`src/rtl/telemetry_framer.sv`:
```
// Periodic telemetry packetiser: every PERIOD cycles emits HEADER, seq, channel bytes (MSB first), XOR checksum.
// First byte is offered the cycle after the tick; bytes hold while fifo_full_i is high, and ticks during a frame are dropped and counted.
module telemetry_framer #(
    parameter int         NUM_CH    = 2,
    parameter int         WIDTH_VAL = 14,
    parameter int         DATA_SIZE = 8,
    parameter int         PERIOD    = 16384,
    parameter logic [7:0] HEADER    = 8'hA5
) (
    input  logic                        clk_i,
    input  logic                        reset_i,
    input  logic                        enable_i,
    input  logic [NUM_CH-1:0]           ch_valid_i,
    input  logic [NUM_CH*WIDTH_VAL-1:0] ch_data_i,
    input  logic                        fifo_full_i,
    output logic                        write_o,
    output logic [DATA_SIZE-1:0]        data_o,
    output logic                        busy_o,
    output logic [7:0]                  overrun_cnt_o
);
    localparam int BPC       = (WIDTH_VAL + 7) / 8;
    localparam int FRAME_LEN = 3 + NUM_CH * BPC;
    localparam int CNT_W     = $clog2(PERIOD);
    localparam int IDX_W     = $clog2(FRAME_LEN);

    typedef enum logic {IDLE, SEND} state_t;

    state_t               state_q, state_d;
    logic [CNT_W-1:0]     cnt_q, cnt_d;
    logic                 tick;
    logic [IDX_W-1:0]     byte_idx_q;
    logic                 last_byte;
    logic [7:0]           seq_q;
    logic [7:0]           chk_q, chk_d;
    logic [7:0]           overrun_q;
    logic [7:0]           data_mux;
    logic [WIDTH_VAL-1:0] latch_q  [NUM_CH];
    logic [WIDTH_VAL-1:0] shadow_q [NUM_CH];
    logic [WIDTH_VAL-1:0] snap     [NUM_CH];

    // Byte b (0 = most significant) of a value zero-extended to BPC bytes.
    function automatic logic [7:0] val_byte(input logic [WIDTH_VAL-1:0] v, input int b);
        logic [BPC*8-1:0] e;
        e = '0;
        e[WIDTH_VAL-1:0] = v;
        return e[(BPC-1-b)*8 +: 8];
    endfunction

    assign tick      = enable_i && (cnt_q == CNT_W'(PERIOD - 1));
    assign last_byte = (byte_idx_q == IDX_W'(FRAME_LEN - 1));

    always_comb begin
        cnt_d = '0;
        if (enable_i && !tick) begin
            cnt_d = cnt_q + 1'b1;
        end
    end

    // A strobe on the tick cycle bypasses the latch so the frame carries the newest sample.
    always_comb begin
        for (int i = 0; i < NUM_CH; i++) begin
            snap[i] = ch_valid_i[i] ? ch_data_i[i*WIDTH_VAL +: WIDTH_VAL] : latch_q[i];
        end
    end

    always_comb begin
        chk_d = HEADER ^ seq_q;
        for (int i = 0; i < NUM_CH; i++) begin
            for (int b = 0; b < BPC; b++) begin
                chk_d = chk_d ^ val_byte(snap[i], b);
            end
        end
    end

    always_ff @(posedge clk_i or posedge reset_i) begin
        if (reset_i) begin
            state_q <= IDLE;
        end else begin
            state_q <= state_d;
        end
    end

    always_comb begin
        state_d = state_q;
        case (state_q)
            IDLE: if (tick) state_d = SEND;
            SEND: if (write_o && last_byte) state_d = IDLE;
            default: state_d = IDLE;
        endcase
    end

    always_comb begin
        busy_o  = (state_q == SEND);
        write_o = busy_o && !fifo_full_i;
    end

    always_ff @(posedge clk_i or posedge reset_i) begin
        if (reset_i) begin
            cnt_q     <= '0;
            overrun_q <= '0;
        end else begin
            cnt_q <= cnt_d;
            if (tick && (state_q == SEND) && (overrun_q != 8'hFF)) begin
                overrun_q <= overrun_q + 8'd1;
            end
        end
    end

    always_ff @(posedge clk_i or posedge reset_i) begin
        if (reset_i) begin
            for (int i = 0; i < NUM_CH; i++) begin
                latch_q[i]  <= '0;
                shadow_q[i] <= '0;
            end
        end else begin
            for (int i = 0; i < NUM_CH; i++) begin
                if (ch_valid_i[i]) latch_q[i] <= ch_data_i[i*WIDTH_VAL +: WIDTH_VAL];
                if ((state_q == IDLE) && tick) shadow_q[i] <= snap[i];
            end
        end
    end

    always_ff @(posedge clk_i or posedge reset_i) begin
        if (reset_i) begin
            byte_idx_q <= '0;
            seq_q      <= '0;
            chk_q      <= '0;
        end else if (state_q == IDLE) begin
            if (tick) begin
                byte_idx_q <= '0;
                chk_q      <= chk_d;
            end
        end else if (write_o) begin
            if (last_byte) begin
                byte_idx_q <= '0;
                seq_q      <= seq_q + 8'd1;
            end else begin
                byte_idx_q <= byte_idx_q + 1'b1;
            end
        end
    end

    always_comb begin
        data_mux = chk_q;
        if (byte_idx_q == '0) begin
            data_mux = HEADER;
        end else if (byte_idx_q == IDX_W'(1)) begin
            data_mux = seq_q;
        end
        for (int k = 0; k < NUM_CH * BPC; k++) begin
            if (byte_idx_q == IDX_W'(k + 2)) data_mux = val_byte(shadow_q[k / BPC], k % BPC);
        end
    end

    assign data_o        = busy_o ? data_mux : '0;
    assign overrun_cnt_o = overrun_q;
endmodule

```
`config.mk`:
```
export PLATFORM = asap7
export DESIGN_NAME = telemetry_framer
export DESIGN_NICKNAME = d
export VERILOG_FILES = /design/src/rtl/telemetry_framer.sv
export SDC_FILE = /design/constraint.sdc
export NUM_CORES = 1
export LEC_CHECK = 0
export BUFFER_PORTS_ARGS = -buffer_cell BUFx4_ASAP7_75t_R
export CAP_MARGIN = 10
export CORE_MARGIN = 1
export CORE_UTILIZATION = 54
export CORNER = TC
export DETAILED_ROUTE_END_ITERATION = 7
export GPL_TIMING_DRIVEN = 0
export PLACE_DENSITY_LB_ADDON = 0.3
export SYNTH_ARGS = -nofsm -noshare
export SYNTH_HDL_FRONTEND = slang
export SYNTH_SLANG_ARGS = --single-unit
```
`constraint.sdc`:
```
# times in ps, capacitances in fF
create_clock -name clk_i -period 352 [get_ports clk_i]
set_clock_uncertainty 20 [all_clocks]
set_input_delay 70.4 -clock clk_i [delete_from_list [all_inputs] [get_ports clk_i]]
set_output_delay 70.4 -clock clk_i [all_outputs]
set_load 2 [all_outputs]
```
==> results of run 1 <==
[per-stage QoR]
stage          cells  setup TNS [ps]  area (µm²)  setup WS, ps  hold slack (ps)
3_5_place_dp     700           -2088       88.11        -57.80            38.06
3_3_place_gp     698          -10274       87.44        -90.63            37.23
5_1_grt          752           -1249       94.95        -50.96            3.562
4_1_cts          747          -963.9       94.35        -36.62            7.636
2_1_floorplan    565           -1042       79.99        -37.47            35.36
6_report         752          -775.6       94.95        -41.29            7.071
[where the power goes]
part           leakage, nW  switching, mW  internal [mW]
clock                 1.79         0.0992         0.0748
sequential            17.5         0.0261          0.297
combinational         57.3          0.180          0.234
[metal layers]
metal  global-route usage, %  share of wire [%]
M2                     22.36                 33
M3                     22.23                 53
M4                     2.887                 12
M5                     2.902                2.9
M6                         0                  0
M7                         0                  0
[cell type report]
type                       count  area [µm²]  share of cell area [%]
sequential                    98       37.15                   39.13
multi-input combinational    300       33.59                   35.38
clock buffer                  12       1.443                   1.520
inverter                      19      0.9185                  0.9674
tie                           98       4.287                   4.515
tap                           84       2.449                   2.580
timing repair buffer          92       10.38                   10.93
buffer                        49       4.724                   4.975
[cell families (layout without fill, tap and decap cells)]
| family | after synthesis | after routing |
|---|---|---|
| simple gates | 148 | 148 |
| compound gates | 110 | 110 |
| flops | 98 | 98 |
| buf+inv | 69 | 172 |
| xor+xnor | 42 | 42 |
| other cells | 1 | 98 |
[cells in the mapped netlist, drive strengths merged]
cell	count	area (µm²)
AND2	15	1.312
XOR2	17	2.726
AND3	16	1.400
OR5	4	0.4666
OA21	42	4.287
AO32	1	0.1166
AO21	41	3.587
OAI21	6	0.6998
INV	19	0.8311
OR3	18	1.575
OA22	7	1.021
NOR2	34	2.974
AOI21	7	0.8165
TIEHI	1	0.04374
OR4	4	0.4082
OR2	10	0.8748
NAND2	47	4.112
DFFASRHQN	98	37.15
BUF	50	3.776
XNOR2	25	4.053
OA222	6	1.050
[registers in the layout, indices dropped and copies added, names as in the netlist]
name and cells:
cnt_q 14, chk_q 8, shadow_q 28, seq_q 8, busy_o 1, latch_q 28
byte_idx_q 3, overrun_cnt_o 8
[worst max path at each step]
stage | from | to | slack (ps) | depth (start not counted)
after floorplan | cnt_q[0] | overrun_cnt_o[3] | -37 | 7
after global placement | reset_i | shadow_q[1] | -91 | 2
after detailed placement | cnt_q[0] | overrun_cnt_o[3] | -58 | 7
after CTS | byte_idx_q[1] | data_o[4] | -37 | 7
after global routing | byte_idx_q[1] | data_o[4] | -51 | 7
final | byte_idx_q[1] | data_o[4] | -41 | 7
[critical path: cells and delay by family, from the launching register on]
family	cells	cell delay, ps
buffers and inverters	3	57
DFF	1	67
AOI/OAI and AO/OA	2	50
and+or+nand+nor	2	61
[timing repair]
item | in CTS | in global routing
setup buffers | 30 | 10
endpoints found under the setup margin | 58 | 54
pin swaps | 19 | 7
resized for setup | 43 | 13
hold buffers | 0 | 0
cloned | 5 | 0
==> metrics.md, run 1 <==
| Metric | Value |
|---|---|
| Result of the run | `complete, but fails checks` |
| Violations in the final reports | `negative setup slack` |
| Clock latency reported for the late side of the worst-skew pair | `between 60 and 70 ps` |
| Unrepaired setup endpoints after global routing | `yes` |
| Clock tree sinks | `98` |
| Via count of the first global-routing pass | `~4.8k` |
| Number of nets with antenna violations after routing | `0` |
| Worst reg-to-reg setup slack | `-20 ps` |
| Maxcap violations | `0` |
| Placer congestion estimate | `roughly 0.55` |
| Cell row count | `between 40 and 50` |
| Antenna diode count | `0` |
| Final-report setup violation count | `51` |
| Core occupancy in the finished layout | `between 70% and 80%` |
| Global route overflow | `0` |
| Ports | `52` |
| Placeable core area | `~130 µm²` |
| Count of warnings emitted by yosys | `1` |
| Fraction of the mapped netlist area in simple logic gates | `17.91%` |
| Share of cells above drive strength 1 | `between 40% and 50%` |
| Chip width | `approximately 14 µm` |
| Pwr dens | `slightly below 10000 mW/mm²` |
| Initial cell density of the core | `a little under three fifths` |
| Register bit total from synthesis | `98` |
| DRT Wirelength | `between 1000 and 1500 µm` |
| Clock-pin transition on the worst setup and hold timing paths | `between 20 and 30 ps` |
| Post-DP HPWL | `1042 µm` |
| Crit path largest cell delay | `around 67 ps` |
| Max-Slew Margin vs Limit | `between 60% and 70%` |
| Kind of capture point of the worst setup path | `primary output` |
| Element type at the critical path start | `flop` |
| Final-report max-slew violation count | `0` |
| Data required time of the worst path | `between 200 and 300 ps` |
| Maximum fanout along the worst path | `8` |
| Initial DRC count | `approximately 110` |
| Worst reg2reg startpoint | `cnt_q[10]` |
| Die span in y | `roughly 14 µm` |
| Global-route usage over all layers | `10.33%` |
| Final worst slack | `-41.29 ps` |
| Average vias per placed instance | `around 6.7` |
| Synthesized instance count | `roughly 470` |
| Class of the most critical setup path | `flop to primary output` |
| Syn_area_per_cell | `0.1566 µm²` |
| Global-route wire length before repair | `around 2400 µm` |
| Number of hold violations in the final report | `0` |
| NumNets Final | `701` |
| Total leakage power | `about 77 nW` |
| Sum of routed wire segments on M2 | `~500 µm` |
| Cell count of the worst reg-to-reg path | `8` |
| Crit path cell chain | `INVx2 > BUFx6f > OR3x2 > OA22x2 > OA21x2 > NOR2x1 > BUFx4f` |
| M3 wirelength from detailed routing | `roughly 790 µm` |
| Floorplan die area | `around 190 µm²` |
| Parity-gate share of the synthesized area counting xor and xnor cells | `9.252%` |
| H-tree level count | `3` |
| Length of routed M4 wiring | `approximately 170 µm` |
| Pin count of the biggest net entering global routing | `36` |
| Period minus WS final | `approximately 400 ps` |
| Area of the mapped netlist | `roughly 73 µm²` |
| Worst Max-Slew Pin Slew | `between 100 and 150 ps` |
| Drt first pass iters | `4` |
| Synth unique cells | `24` |
| Routed length per placed instance | `between 1.5 and 2 µm` |
| Adder and majority cell fraction of the synthesized area | `0%` |
| Portion of the clock cycle consumed by the worst path in the final layout | `111.7%` |
| Share of synthesized area occupied by flip-flops and latches | `between 50% and 60%` |
| Total DRC errors in the routed layout | `0` |
| Combinational family with the most area after synthesis | `simple AND/OR/NAND/NOR gates` |
| Number of buffers created by CTS | `9` |
| Clock tree from TritonCTS | `built` |
| Power Total | `approximately 0.9 mW` |
| Type of the tightest min-delay check | `primary input to async pin` |
| VDD IR-drop max | `about 3300 µV` |
| Number of input and output port buffers inserted | `49` |
| Max clock buf depth | `2` |
| Maximum operating frequency | `about 2.5 GHz` |
| Fillers | `620` |
| Crit path max-delay cell type | `DFFASRHQNx1_ASAP7_75t_R` |
| End of the worst register-to-register path | `byte_idx_q[2]` |
| Root Buffer Master | `BUFx4_ASAP7_75t_R` |
| Compound-Gate Fraction of Synth Area | `roughly 16%` |
| Layout Area Growth over Synthesis | `29.57%` |
| Most used cells in the layout excluding fill and tap cells | `DFFASRHQNx1_ASAP7_75t_R (98), TIEHIx1_ASAP7_75t_R (98), BUFx4_ASAP7_75t_R (50)` |
| Routed via count | `5009` |
| Arrival time worst endpoint | `about 300 ps` |
Power figures use the tool's default switching activity.
==> run 2: changes to the inputs <==
--- a/config.mk
+++ b/config.mk
@@ -13,6 +13,7 @@
 export DETAILED_ROUTE_END_ITERATION = 7
 export GPL_TIMING_DRIVEN = 0
 export PLACE_DENSITY_LB_ADDON = 0.3
+export SKIP_CTS_REPAIR_TIMING = 1
 export SYNTH_ARGS = -nofsm -noshare
 export SYNTH_HDL_FRONTEND = slang
 export SYNTH_SLANG_ARGS = --single-unit
==> run 2 against run 1 <==
The run still ends with negative setup slack unresolved. Sequential share of layout area down 0.090 points. Sequential power about the same. Maximum frequency down 0.21%. Combinational power down 2%. Clock power about the same.
==> metrics.md, run 2 (same netlist as run 1, synthesis figures left out) <==
| Metric | Value |
|---|---|
| Result of the run | `complete, but fails checks` |
| Violations in the final reports | `negative setup slack` |
| NumNets Final | `approximately 710` |
| Placeable core area | `131.7 µm²` |
| Number of buffers created by CTS | `9` |
| Register cell area after layout | `approximately 37 µm²` |
| Initial DRC count | `101` |
| Number of hold violations in the final report | `0` |
| Max clock buf depth | `2` |
| Most used cells in the layout excluding fill and tap cells | `DFFASRHQNx1_ASAP7_75t_R (98), TIEHIx1_ASAP7_75t_R (98), BUFx4_ASAP7_75t_R (53)` |
| Cell count of the worst reg-to-reg path | `8` |
| Total negative slack for setup checks | `-1822 ps` |
| Chip width | `13.65 µm` |
| Layout Area Growth over Synthesis | `29.86%` |
| Class of the most critical setup path | `flop to primary output` |
| Clock tree sinks | `between 90 and 100` |
| Kind of capture point of the worst setup path | `primary output` |
| Maximum operating frequency | `approximately 2.5 GHz` |
| Worst Max-Slew Pin Slew | `around 100 ps` |
| Global-route wire length before repair | `around 2200 µm` |
| Max-Slew Margin vs Limit | `slightly below 70%` |
| Power Total | `roughly 0.91 mW` |
| Unrepaired setup endpoints after global routing | `yes` |
| Worst reg2reg startpoint | `cnt_q[3]` |
| Post-DP HPWL | `approximately 1000 µm` |
| Maxcap violations | `0` |
| Fillers | `just over 600` |
| Floorplan die area | `186.3 µm²` |
| Final std cell area, no fill | `95.16 µm²` |
| Highest-utilization routing layer at the global route stage | `M2` |
| GR M4 Demand/Resource | `about 2.7%` |
| Data required time of the worst path | `~260 ps` |
| Placed standard-cell area | `88.11 µm²` |
| Die span in y | `about 14 µm` |
| Element type at the critical path start | `flop` |
| Clock tree from TritonCTS | `built` |
| Ports | `52` |
| DRT Wirelength | `1490 µm` |
| Arrival time worst endpoint | `about 300 ps` |
| M2 usage in global routing | `a little over a fifth` |
| Routed via count | `roughly 5k` |
| Number of nets with antenna violations after routing | `0` |
| H-tree level count | `3` |
| VDD IR-drop max | `3270 µV` |
| Final-report max-slew violation count | `0` |
| Maximum fanout along the worst path | `8` |
| Multi-input gate area in the final layout | `around 34 µm²` |
| Global route overflow | `0` |
| Period minus WS final | `between 300 and 400 ps` |
| Global-route usage over all layers | `between 9 and 10%` |
| Cell row count | `between 40 and 50` |
| Share of cells above drive strength 1 | `a little under half` |
| Pin count of the biggest net entering global routing | `36` |
| Placer congestion estimate | `0.5497` |
| Average vias per placed instance | `6.589` |
| Drt first pass iters | `4` |
| Type of the tightest min-delay check | `primary input to async pin` |
| Root Buffer Master | `BUFx4_ASAP7_75t_R` |
| Pwr dens | `about 9500 mW/mm²` |
| Largest registers | `latch_q: 28 flops, shadow_q: 28 flops, cnt_q: 14 flops` |
| Antenna diode count | `0` |
| M3 track utilization from global routing | `a little over 20%` |
| Clock-pin transition on the worst setup and hold timing paths | `25 ps` |
| Total DRC errors in the routed layout | `0` |
| Routed length per placed instance | `1.971 µm` |
| Clock latency reported for the late side of the worst-skew pair | `66 ps` |
| Number of input and output port buffers inserted | `a little under 50` |
| Initial cell density of the core | `~56%` |
| First element of the critical path | `byte_idx_q[1]` |
| Total leakage power | `77.07 nW` |
| Via count of the first global-routing pass | `around 4.6k` |
| Portion of the clock cycle consumed by the worst path in the final layout | `112.0%` |
| Final-report setup violation count | `a little under 60` |
| Final worst slack | `-42.10 ps` |
==> run 2: changes by cell type in the layout (fill, tap and decap cells not counted), sizes merged <==
cell / delta
BUF: +4
==> run 2: final cells by class <==
type | instances | area share (%)
clock buffers | 12 | 1.517
repair buffers | 95 | 10.85
well taps | 84 | 2.574
multi-input cells | 300 | 35.36
tie cells | 98 | 4.504
plain buffers | 50 | 5.209
flip-flops and latches | 98 | 39.04
inverters | 19 | 0.9499
==> run 2: worst paths after layout <==
path                                end  slack (ps)
max in group asynchronous    latch_q[1]         193
setup / recovery              data_o[4]         -42
hold reg to reg               cnt_q[13]          37
hold / removal                 cnt_q[4]           6
setup reg to reg           shadow_q[15]         -42
min in group clk_i             cnt_q[0]           9
==> run 2: worst max-delay path, cell delays in order (launching register included) <==
cell and delay (ps):
DFFASRHQNx1_ASAP7_75t_R 68, INVx2_ASAP7_75t_R 16, BUFx6f_ASAP7_75t_R 21, OR3x2_ASAP7_75t_R 46, OA22x2_ASAP7_75t_R 31, OA21x2_ASAP7_75t_R 18
NOR2x1_ASAP7_75t_R 13, BUFx4f_ASAP7_75t_R 21
==> run 2: stage by stage <==
step           hold WS, ps  std cells  setup slack (ps)  util [%]
2_1_floorplan        35.36        565            -37.47         -
3_3_place_gp         37.23        698            -90.63     66.41
3_5_place_dp         38.06        700            -57.80     66.92
4_1_cts              7.651        712            -84.43     68.02
5_1_grt              3.727        756            -52.42     72.28
6_report             6.060        756            -42.10     72.28
==> run 2: power breakdown <==
| group | internal, mW | switching [mW] |
|---|---|---|
| clock | 0.0747 | 0.0985 |
| sequential | 0.297 | 0.0277 |
| combinational | 0.230 | 0.178 |
| total | 0.602 | 0.305 |
==> run 2: metal layers <==
metal / vias to the layer above / part of all wire (%) / wire length, µm
M4: 44 / 11 / 171
M7: - / 0 / 0
M3: 340 / 52 / 772
M2: 2769 / 34 / 500
M1: 1828 / - / -
M6: 0 / 0 / 0
M5: 0 / 3.0 / 45
